## src/rtl/muldiv_unit.sv

```systemverilog
// muldiv_unit: iterative multiply/divide unit holding the architectural HI/LO
// registers of the MIPS core.
//
// MULT/MULTU produce a full 2*WIDTH product (HI = upper half, LO = lower
// half). DIV/DIVU produce LO = quotient and HI = remainder; signed division
// truncates toward zero and the remainder follows the sign of the dividend.
// Divide by zero returns HI = a, LO = all ones. MTHI/MTLO writes are taken
// only when idle and not starting an operation.
//
// Latency: start accepted at edge E0 -> busy_o high for WIDTH+1 cycles, then
// HI/LO update together with a one-cycle done_o pulse while busy_o falls.
//
// Handshake: start_i is a request sampled only in IDLE; busy_o doubles as the
// "not ready" indication, so a start_i seen while busy_o is high is dropped,
// never queued. done_o marks the single cycle in which new HI/LO appear.
//
// Ports:
//   clk       in   clock, rising edge
//   rst_n     in   asynchronous active-low reset
//   start_i   in   launch operation (sampled only in IDLE)
//   op_i      in   00 MULT, 01 MULTU, 10 DIV, 11 DIVU
//   a_i       in   operand A (rs)
//   b_i       in   operand B (rt)
//   hi_we_i   in   MTHI write enable
//   lo_we_i   in   MTLO write enable
//   wdata_i   in   MTHI/MTLO write data
//   busy_o    out  operation in progress (registered)
//   done_o    out  one-cycle pulse, HI/LO just updated (registered)
//   hi_o      out  HI register
//   lo_o      out  LO register
//   state_o   out  current FSM state (debug visibility)
module muldiv_unit #(
  parameter int WIDTH = 32
) (
  input  logic             clk,
  input  logic             rst_n,
  input  logic             start_i,
  input  logic [1:0]       op_i,
  input  logic [WIDTH-1:0] a_i,
  input  logic [WIDTH-1:0] b_i,
  input  logic             hi_we_i,
  input  logic             lo_we_i,
  input  logic [WIDTH-1:0] wdata_i,
  output logic             busy_o,
  output logic             done_o,
  output logic [WIDTH-1:0] hi_o,
  output logic [WIDTH-1:0] lo_o,
  output logic [1:0]       state_o
);

  localparam int CW = (WIDTH > 1) ? $clog2(WIDTH) : 1;

  typedef enum logic [1:0] {
    S_IDLE = 2'd0,
    S_CALC = 2'd1,
    S_FIX  = 2'd2
  } state_e;

  state_e           state_q;
  logic [CW-1:0]    cnt_q;
  logic             is_div_q;
  logic             neg_res_q;   // negate product / quotient in FIX
  logic             neg_rem_q;   // negate remainder in FIX
  logic             div0_q;      // divisor was zero
  logic [WIDTH-1:0] b_q;         // multiplicand or divisor magnitude
  logic [WIDTH-1:0] ah_q;        // product upper half / partial remainder
  logic [WIDTH-1:0] al_q;        // multiplier -> product lower half / dividend -> quotient
  logic [WIDTH-1:0] hi_q;
  logic [WIDTH-1:0] lo_q;
  logic             busy_q;
  logic             done_q;

  // Operand preparation at the accepting edge.
  logic             op_signed;
  logic             op_div;
  logic             a_neg;
  logic             b_neg;
  logic [WIDTH-1:0] a_abs;
  logic [WIDTH-1:0] b_abs;

  always_comb begin
    op_signed = ~op_i[0];
    op_div    = op_i[1];
    a_neg     = op_signed & a_i[WIDTH-1];
    b_neg     = op_signed & b_i[WIDTH-1];
    a_abs     = a_neg ? (~a_i + 1'b1) : a_i;
    b_abs     = b_neg ? (~b_i + 1'b1) : b_i;
  end

  // One iteration step and the final sign correction.
  logic [WIDTH:0]     mul_sum;
  logic [WIDTH:0]     div_sh;
  logic               div_ge;
  logic [WIDTH-1:0]   div_sub;
  logic [WIDTH-1:0]   ah_d;
  logic [WIDTH-1:0]   al_d;
  logic [2*WIDTH-1:0] prod_fix;
  logic [WIDTH-1:0]   quot_fix;
  logic [WIDTH-1:0]   rem_fix;
  logic [WIDTH-1:0]   hi_d;
  logic [WIDTH-1:0]   lo_d;

  always_comb begin
    // Shift-add: conditionally add the multiplicand to the upper half, then
    // shift the {carry, upper, lower} chain right by one.
    mul_sum = {1'b0, ah_q} + (al_q[0] ? {1'b0, b_q} : {(WIDTH+1){1'b0}});
    // Restoring divide: shift the next dividend bit into the partial
    // remainder and subtract the divisor only when it fits. The remainder
    // stays below the divisor, so WIDTH bits always hold it.
    div_sh  = {ah_q, al_q[WIDTH-1]};
    div_ge  = (div_sh >= {1'b0, b_q});
    div_sub = div_sh[WIDTH-1:0] - b_q;

    if (is_div_q) begin
      ah_d = div_ge ? div_sub : div_sh[WIDTH-1:0];
      al_d = {al_q[WIDTH-2:0], div_ge};
    end else begin
      ah_d = mul_sum[WIDTH:1];
      al_d = {mul_sum[0], al_q[WIDTH-1:1]};
    end

    prod_fix = neg_res_q ? (~{ah_q, al_q} + 1'b1) : {ah_q, al_q};
    quot_fix = div0_q ? {WIDTH{1'b1}} : (neg_res_q ? (~al_q + 1'b1) : al_q);
    rem_fix  = neg_rem_q ? (~ah_q + 1'b1) : ah_q;

    if (is_div_q) begin
      hi_d = rem_fix;
      lo_d = quot_fix;
    end else begin
      hi_d = prod_fix[2*WIDTH-1:WIDTH];
      lo_d = prod_fix[WIDTH-1:0];
    end
  end

  always_ff @(posedge clk or negedge rst_n) begin
    if (!rst_n) begin
      state_q   <= S_IDLE;
      cnt_q     <= '0;
      is_div_q  <= 1'b0;
      neg_res_q <= 1'b0;
      neg_rem_q <= 1'b0;
      div0_q    <= 1'b0;
      b_q       <= '0;
      ah_q      <= '0;
      al_q      <= '0;
      hi_q      <= '0;
      lo_q      <= '0;
      busy_q    <= 1'b0;
      done_q    <= 1'b0;
    end else begin
      done_q <= 1'b0;
      case (state_q)
        S_IDLE: begin
          if (start_i) begin
            // start takes priority; any MTHI/MTLO in this cycle is dropped.
            state_q   <= S_CALC;
            busy_q    <= 1'b1;
            cnt_q     <= '0;
            is_div_q  <= op_div;
            // A zero divisor keeps the all-ones quotient unsigned; the
            // remainder path then hands back the original dividend.
            neg_res_q <= (a_neg ^ b_neg) & ~(op_div & (b_i == '0));
            neg_rem_q <= op_div & a_neg;
            div0_q    <= op_div & (b_i == '0);
            b_q       <= b_abs;
            ah_q      <= '0;
            al_q      <= a_abs;
          end else begin
            if (hi_we_i) hi_q <= wdata_i;
            if (lo_we_i) lo_q <= wdata_i;
          end
        end
        S_CALC: begin
          ah_q  <= ah_d;
          al_q  <= al_d;
          cnt_q <= cnt_q + CW'(1);
          if (cnt_q == CW'(WIDTH-1)) state_q <= S_FIX;
        end
        S_FIX: begin
          hi_q    <= hi_d;
          lo_q    <= lo_d;
          busy_q  <= 1'b0;
          done_q  <= 1'b1;
          state_q <= S_IDLE;
        end
        default: begin
          state_q <= S_IDLE;
          busy_q  <= 1'b0;
        end
      endcase
    end
  end

  assign busy_o  = busy_q;
  assign done_o  = done_q;
  assign hi_o    = hi_q;
  assign lo_o    = lo_q;
  assign state_o = state_q;

endmodule

```

## config.mk

```make
export PLATFORM = ihp-sg13g2
export DESIGN_NAME = muldiv_unit
export DESIGN_NICKNAME = d
export VERILOG_FILES = /design/src/rtl/muldiv_unit.sv
export SDC_FILE = /design/constraint.sdc
export NUM_CORES = 1
export LEC_CHECK = 0
export ABC_AREA = 0
export ABC_CLOCK_PERIOD_IN_PS = 5100
export BUFFER_PORTS_ARGS = -buffer_cell sg13g2_buf_2
export CORE_ASPECT_RATIO = 0.5
export CORE_MARGIN = 35
export CORE_UTILIZATION = 55
export DETAILED_ROUTE_END_ITERATION = 12
export PLACE_DENSITY_LB_ADDON = 0.12
export SLEW_MARGIN = 20
export SYNTH_ARGS = -nofsm -noshare
export SYNTH_HDL_FRONTEND = slang
export SYNTH_SLANG_ARGS = --single-unit
```

## constraint.sdc

```tcl
create_clock -name clk -period 5.1 [get_ports clk]
set_input_delay 0.255 -clock clk [delete_from_list [all_inputs] [get_ports clk]]
set_output_delay 0.255 -clock clk [all_outputs]
set_load 0.01 [all_outputs]
```

**After elaboration in Yosys (flattened, before gate mapping)**

Index checks and enable logic that the tools add are counted.

- Equal/unequal tests: 8
- Order comparisons: 1
- Multiplexer cells: 30
- Reductions and logical operators: 10
- Add/sub/neg operators: 8
- Bitwise logic cells: 14

Operator list:

| kind | number |
|---|---|
| $mux W32 | 17 |
| $pmux W32 S2 | 4 |
| $add A32 B1 Y32 const B | 4 |
| $not A32 Y32 | 4 |
| $add A64 B1 Y64 const B | 1 |
| $mux W64 | 1 |
| $not A64 Y64 | 1 |
| $add A32 B32 Y33 | 1 |
| $ge A33 B32 Y1 | 1 |
| $logic_not A32 Y1 | 1 |
| $sub A32 B32 Y32 | 1 |
| $ne A2 B2 Y1 const B | 5 |
| $pmux W5 S2 | 1 |
| $reduce_and A2 Y1 | 4 |
| $reduce_and A3 Y1 | 2 |
| $add A5 B1 Y5 const B | 1 |
| $and A1 B1 Y1 | 5 |
| $eq A5 B5 Y1 const B | 1 |
| $mux W5 | 1 |
| $mux W2 | 2 |
| $pmux W2 S2 | 1 |
| $reduce_bool A2 Y1 | 2 |
| $not A1 Y1 | 3 |
| $eq A2 B1 Y1 const B | 1 |
| 5 further kinds | 6 |

- Output and inout port bits: 68
- Word-level logic and storage cells: 84
- Bits of input ports: 103
- Register bits after elaboration: 173

**Depth between registers and ports, before layout**

Gate-level depths: netlist (run 1).

- Word-level depth: 6
- Gate-level depth with buffers: 18
- Gate-level depth less buffers: 12

**Worst setup path after synthesis (run 1)**

No wires, ideal clock.

- Path kind: input port to flip-flop
- Start: input port b_i[0]
- End: register neg_res_q
- Stages on the path: 17
- Path buffers: 5
- Data arrival time: 2.247 ns
- Path slack: 2.727 ns
- Cell sequence: buf_2 > or4_1 > buf_2 > or4_1 > nor4_1 > and4_1 > buf_2 > and4_1 > buf_2 > nand4_1 > buf_2 > nor4_1 > nand2b_1 > nor2_1 > a21oi_1 > o21ai_1 > o21ai_1

- Word-level cells in the longest chain between the ends: 4

RTL lines:

| element | RTL line | RTL |
|---|---|---|
| from (decl) | 40 | `input logic [WIDTH-1:0] b_i,` |
| $logic_not A32 Y1 | 162 | `neg_res_q <= (a_neg ^ b_neg) & ~(op_div & (b_i == '0));` |
| $and A1 B1 Y1 | 162 |  |
| $not A1 Y1 | 162 |  |
| $and A1 B1 Y1 | 162 |  |
| to (signal assigned) | 162 |  |
| to (decl) | 62 | `logic neg_res_q;` |

No other way between the ends.
A chain may end at the register's enable or synchronous reset.

**Final worst setup path (run 1)**

- Start: register al_q[0]
- End: register ah_q[31]

- Word-level cells in the longest chain between the ends: 4

RTL lines:

| element | RTL line | RTL |
|---|---|---|
| from (decl) | 67 | `logic [WIDTH-1:0] al_q;` |
| from (signal assigned) | 167 | `al_q <= a_abs;` |
| from (signal assigned) | 175 | `al_q <= al_d;` |
| $mux W32 | 106 | `mul_sum = {1'b0, ah_q} + (al_q[0] ? {1'b0, b_q} : {(WIDTH+1){1'b0}});` |
| $add A32 B32 Y33 | 106 |  |
| $mux W32 | 114 | `if (is_div_q) begin` |
| $pmux W32 S2 | 152 | `case (state_q)` |
| to (signal assigned) | 174 | `ah_q <= ah_d;` |
| to (decl) | 66 | `logic [WIDTH-1:0] ah_q;` |

No other way between the ends.

==> flow_metrics.env, run 1 <==
export IMPL_drc=0
export IMPL_cp_required_ns=5.25
export IMPL_fin_crit_ns=3.228
export IMPL_cts_buffers=49
export IMPL_wl_um=72000
export IMPL_post_cts_setup_buffers=0
export IMPL_cts_htree_levels=5
export IMPL_cp_common_cell="a221oi_1"
export IMPL_grt_usage=0.1019
export IMPL_synth_distinct_cells=31
export IMPL_antenna_found_initial=0
export IMPL_crit_type="flop to flop"
export IMPL_wl_metal2_um=35820
export IMPL_grt_pass1_vias=15560
export IMPL_place_congestion=0.5149
export IMPL_cts_sinks=173
export IMPL_die_h_um=229.9
export IMPL_dieArea_sq_um=89580
export IMPL_leakagePower_nw=1314
export IMPL_synth_area_top_cells="dfrbpq_1 (30%), o21ai_1 (9.3%), xnor2_1 (7.5%)"
export IMPL_yosysTopAreaCellShare=0.3015
export IMPL_die_x_um=389.7
export IMPL_synth_largest_area_cell="dfrbpq_1"
export IMPL_cellPowerDensity_nw_per_um2=327.8
export IMPL_vias_per_cell=6.603
export IMPL_dp_cells=2349
export IMPL_hold_viol=0
export IMPL_ys_seq_area_frac=0.3015
export IMPL_grt_start_max_net_pins=17
export IMPL_initial_core_util=0.5674
export IMPL_final_antenna_net_count=0
export IMPL_ys_warn_count=1
export IMPL_vias=15920
export IMPL_drv_cap=0
export IMPL_metal3_length_um=32460
export IMPL_fmaxAchievable_mhz=309.8
export IMPL_synth_seq_cells=173
export IMPL_synthFlopType="dfrbpq_1"
export IMPL_syn2layout_area_growth_pct=11.59
export IMPL_final_instance_count_excl_fill=2411
export IMPL_worstPathArrival_ns=3.38
export IMPL_r2r_cells=14
export IMPL_crit_path_end_kind="flop"
export IMPL_clkTransAtPathRegs_ns=0.02
export IMPL_crit_chain="buf_1 -> buf_1 -> nand2_1 -> xor2_1 -> a21oi_1 -> and4_1 -> a221oi_1 -> o21ai_1 -> a221oi_1 -> or3_1 -> nand2_1 -> a221oi_1 -> and4_1 -> a221oi_1"
export IMPL_final_nets=2503
export IMPL_hpwl_um=58170
export IMPL_core_sq_um=49540
export IMPL_critical_path_max_stage_delay_ns=0.51
export IMPL_drive_gt1_frac=0.09374
export IMPL_core_rowCount=41
export IMPL_drtIter0Drc=1044
export IMPL_worst_path_max_fanout=8
export IMPL_grt_ovfl_total=0
export IMPL_boundaryPins=171
export IMPL_drv_slew=0
export IMPL_worstMarginPinSlew_ns=0.6141
export IMPL_finalSetupViolations=0
export IMPL_hold_path_class="input pin to flop"
export IMPL_firstDrtPassIters=5
export IMPL_clock_latency_ns=0.30
export IMPL_slowest_stage="a221oi_1"
export IMPL_n_tap_cell=0
export IMPL_outcome="finished, violations left"
export IMPL_ys_top_cells_by_count="o21ai_1 (287), nand2_1 (271), buf_1 (254)"
export IMPL_drv_fanout=1
export IMPL_reg2reg_from="al_q[0]$_DFFE_PN0P_"
export IMPL_avgSynthCellArea_sq_um=12.52
export IMPL_cts_tree="done"
export IMPL_grt_pass1_wl_um=108100
export IMPL_violations="fanout limit"
export IMPL_cts_root_buf="buf_16"
export IMPL_critPathCapture="ah_q[31]$_DFFE_PN0P_"
export IMPL_ctsHoldBuffers=0
export IMPL_wl_per_cell_um=29.86
export IMPL_synth_most_common_cell="o21ai_1"
export IMPL_crit_start="al_q[0]$_DFFE_PN0P_"
export IMPL_post_route_period_util=0.6329
export IMPL_ff2ff_setup_slack_ns=1.87
export IMPL_diodes=0
export IMPL_synthCells=2245
export IMPL_ir_worst_vdd_uv=19580
export IMPL_syn_nets=2348
export IMPL_finish_utilization=0.6332
export IMPL_rsz0062_at_grt="no"
export IMPL_portBuffers=170
export IMPL_cp_start_kind="flop"
export IMPL_post_cts_resized=0
export IMPL_cts_buffer_depth=3
export IMPL_metal4WireLength_um=3489
export IMPL_relSlewSlack=0.7551
export IMPL_fin_tns_setup_ns=0
export IMPL_syn_area_sq_um=28110
export IMPL_reg2reg_to="ah_q[31]$_DFFE_PN0P_"
export IMPL_finClkSkew_ns=0.01617
## report_power, final
group          internal [W]  switching (W)  total [W]
Clock               0.00140       0.000572    0.00197
Sequential          0.00279       0.000470    0.00326
Combinational       0.00205        0.00300    0.00505
Total               0.00624        0.00404     0.0103
## worst min-delay path by stage
| stage | cells past startpoint | start | end | slack [ns] |
|---|---|---|---|---|
| final | 3 | op_i[1] | is_div_q$_DFFE_PN0P_ | 0.17 |
| after global routing | 3 | wdata_i[29] | lo_o[29]$_DFFE_PN0P_ | 0.12 |
| after CTS | 3 | op_i[1] | is_div_q$_DFFE_PN0P_ | 0.13 |
| after detailed placement | 2 | b_q[6]$_DFFE_PN0P_ | b_q[6]$_DFFE_PN0P_ | 0.28 |
| after global placement | 2 | b_q[6]$_DFFE_PN0P_ | b_q[6]$_DFFE_PN0P_ | 0.27 |
| after floorplan | 2 | div0_q$_DFFE_PN0P_ | div0_q$_DFFE_PN0P_ | 0.26 |
## state kept, by name (all words and copies together), names as in the netlist
register   cells
busy_o         1
lo_o          32
div0_q         1
done_o         1
is_div_q       1
al_q          32
neg_res_q      1
ah_q          32
state_o        2
hi_o          32
b_q           32
neg_rem_q      1
cnt_q          5
## worst max-delay path, delay by kind of cell (launching register included)
kind	cells	cell delay, ns
compound gates	6	1.52
simple gates	5	0.72
flops	1	0.24
xor+xnor	1	0.14
buf+inv	2	0.46
## metrics by stage
step                      hold WS (ns)  total power [W]  instance area [sq um]  setup slack [ns]
after floorplan                 0.2629         0.006934                  28110             2.727
after global placement          0.2735         0.008143                  29080             2.031
after detailed placement        0.2834         0.008213                  29080             1.942
after CTS                       0.1253          0.01021                  31370             1.903
after global routing            0.1211          0.01091                  31370             1.521
final                           0.1671          0.01028                  31370             1.872
## cells in the final DEF (no fill, tap or decap)
master,instances
xor2_1,85
nor4_2,3
nand4_1,18
nand3_1,51
inv_1,123
buf_2,171
dfrbpq_1,173
nand2b_1,40
a21oi_1,186
a221oi_1,61
nand3b_1,9
buf_1,224
a21o_1,50
o21ai_1,287
nand2_2,1
and2_1,23
or2_1,22
nor2_1,179
xnor2_1,145
nor2b_1,37
nor3_1,60
buf_16,49
nor4_1,25
or4_1,12
and4_1,7
mux2_1,31
and3_1,11
or3_1,15
a22oi_1,40
nand2_1,271
nor3_2,2
## final cells by class
class	instances	area, sq um
multi-input combinational	1671	16820
timing repair buffer	395	3177
clock buffer	49	2223
sequential	173	8475
clock inverter	13	70.76
inverter	110	598.8
fill	2673	18170
## cells by family after synthesis
| family | synth area share |
|---|---|
| compound gates | 0.2222 |
| simple gates | 0.2375 |
| buf+inv | 0.09999 |
| mux | 0.02001 |
| flops | 0.3015 |
| xor+xnor | 0.1188 |
## per-layer routing
layer,part of all wire,vias up,track usage
Metal1,-,7974,-
Metal5,0.0031,-,0.0009348
Metal3,0.45,517,0.1672
Metal4,0.048,10,0.002282
Metal2,0.50,7420,0.2459
(Power assumes the default switching activity.)
==> run 2: changes to the inputs <==
- ABC_CLOCK_PERIOD_IN_PS: 5100 -> 2900
- clock period: 5.1 -> 2.9 ns (I/O delays scaled with it)
==> run 2 against run 1 <==
  * The run still ends with fanout limit unresolved
  * Combinational power up 78%
  * Sequential share of layout area fell by 0.24 points
  * Fmax is 19% higher
  * Critical path depth grew 1
  * Count of clock-buffer cells in the layout stayed put
  * Sequential power increased by 77%
  * First-iteration DRC count up 7.2%
  * Register-to-register slack got worse by 1.7 ns
  * Non-clock buffer count increased by 34
  * Worst hold slack worse by 0.10 ns
  * Setup slack lost 1.7 ns
  * Global-route usage is 0.10 points higher
  * Critical path type unchanged
  * Critical endpoint is now ah_q[3]$_DFFE_PN0P_
  * Highest routed layer unchanged
==> flow_metrics.env, run 2 (synthesis results as in run 1) <==
export IMPL_outcome="finished, violations left"
export IMPL_violations="fanout limit"
export IMPL_hpwl_um=59040
export IMPL_core_sq_um=49540
export IMPL_syn2layout_area_growth_pct=12.59
export IMPL_cts_tree="done"
export IMPL_most_common_layout_cells="o21ai_1 (287), nand2_1 (271), buf_1 (247), a21oi_1 (186), buf_2 (181)"
export IMPL_cts_buffers=49
export IMPL_worstPathArrival_ns=2.88
export IMPL_rsz0062_at_grt="no"
export IMPL_leakagePower_nw=1298
export IMPL_vias_per_cell=6.503
export IMPL_crit_path_end_kind="flop"
export IMPL_grt_pass1_vias=15610
export IMPL_finalSetupViolations=0
export IMPL_wl_per_cell_um=29.77
export IMPL_worst_path_max_fanout=8
export IMPL_post_route_period_util=0.9385
export IMPL_fin_crit_ns=2.722
export IMPL_fin_tns_setup_ns=0
export IMPL_metal4WireLength_um=3477
export IMPL_n_tap_cell=0
export IMPL_core_rowCount=41
export IMPL_grt_usage=0.1029
export IMPL_cp_start_kind="flop"
export IMPL_final_antenna_net_count=0
export IMPL_drv_cap=0
export IMPL_cp_required_ns=3.06
export IMPL_die_h_um=229.9
export IMPL_wl_um=72790
export IMPL_clock_latency_ns=0.31
export IMPL_grt_ovfl_total=0
export IMPL_p_total_w=0.01822
export IMPL_ir_worst_vdd_uv=48710
export IMPL_cts_root_buf="buf_16"
export IMPL_antenna_found_initial=0
export IMPL_drv_fanout=1
export IMPL_wl_metal2_um=36590
export IMPL_metal3_length_um=32620
export IMPL_hold_viol=0
export IMPL_cts_buffer_depth=3
export IMPL_dieArea_sq_um=89580
export IMPL_crit_type="flop to flop"
export IMPL_post_cts_resized=0
export IMPL_drv_slew=0
export IMPL_dpl_instance_area_sq_um=29360
export IMPL_drtIter0Drc=1119
export IMPL_fin_area_sq_um=31650
export IMPL_portBuffers=170
export IMPL_clkTransAtPathRegs_ns=0.02
export IMPL_final_nets=2537
export IMPL_fmaxAchievable_mhz=367.4
export IMPL_diodes=0
export IMPL_drc=0
export IMPL_fillers=2648
export IMPL_cts_htree_levels=5
export IMPL_firstDrtPassIters=4
export IMPL_die_x_um=389.7
export IMPL_grt_pass1_wl_um=109300
export IMPL_cellPowerDensity_nw_per_um2=575.8
export IMPL_vias=15900
export IMPL_ctsHoldBuffers=0
export IMPL_cts_sinks=173
export IMPL_drive_gt1_frac=0.09693
export IMPL_initial_core_util=0.5674
export IMPL_grt_start_max_net_pins=17
export IMPL_mostFrequentLayoutCell="o21ai_1"
export IMPL_hold_path_class="input pin to flop"
export IMPL_relSlewSlack=0.7344
export IMPL_worstMarginPinSlew_ns=0.6660
export IMPL_finClkSkew_ns=0.02007
export IMPL_boundaryPins=171
export IMPL_post_cts_setup_buffers=0
export IMPL_place_congestion=0.5126
[run 2: cell count changes in the layout (fill, tap and decap cells not counted)]
| cell | delta |
|---|---|
| buf_1 | +23 |
| buf_8 | +1 |
| buf_2 | +10 |
[run 2: path summary, 6_finish.rpt]
path | startpoint | endpoint | slack (ns) | depth (start not counted)
max | b_q[0]$_DFFE_PN0P_ | ah_q[3]$_DFFE_PN0P_ | 0.18 | 15
min | op_i[1] | is_div_q$_DFFE_PN0P_ | 0.06 | 3
max reg2reg | b_q[0]$_DFFE_PN0P_ | ah_q[3]$_DFFE_PN0P_ | 0.18 | 15
min reg2reg | b_q[12]$_DFFE_PN0P_ | b_q[12]$_DFFE_PN0P_ | 0.28 | 2
max in group asynchronous | rst_n | b_q[5]$_DFFE_PN0P_ | 1.88 | 4
min in group asynchronous | rst_n | al_q[16]$_DFFE_PN0P_ | 0.14 | 1
[run 2: critical path: stages, from the launching register on]
cell      delay [ns]
dfrbpq_1        0.24
nand2b_1        0.20
a22oi_1         0.13
nand4_1         0.24
a21o_1          0.21
a221oi_1        0.27
or3_1           0.20
a22oi_1         0.13
o21ai_1         0.16
buf_2           0.18
buf_2           0.17
buf_1           0.11
a21oi_1         0.08
xor2_1          0.11
a21oi_1         0.10
o21ai_1         0.06
[run 2: final cells by class]
type                       instances  area, sq um  share of cell area
inverter                         110        598.8             0.01892
clock inverter                    13        70.76            0.002236
multi-input combinational       1671        16820              0.5316
timing repair buffer             429         3458              0.1093
clock buffer                      49         2223             0.07022
sequential                       173         8475              0.2678
[run 2: routing by layer]
layer   GRT usage  share of wire  vias to the layer above
Metal5          0         0.0013                        -
Metal2     0.2512           0.50                     7326
Metal1          -              -                     8050
Metal3     0.1689           0.45                      516
Metal4  0.0006657          0.048                        9
[run 2: stage by stage]
step	utilization	hold slack (ns)	worst slack (ns)	std cells
4_1_cts	0.6388	0.02467	0.2421	2445
3_5_place_dp	0.5925	0.2816	0.2124	2383
3_3_place_gp	0.5925	0.2691	0.2340	2383
6_report	0.6388	0.06343	0.1783	2445
2_1_floorplan	-	0.2406	0.5729	2245
5_1_grt	0.6388	0.007456	0.008948	2445
[run 2: report_power, final]
group          total [W]  internal (W)  switching, W
clock            0.00345       0.00246      0.000985
sequential       0.00577       0.00491      0.000858
combinational    0.00901       0.00370       0.00531
total             0.0182        0.0111       0.00715
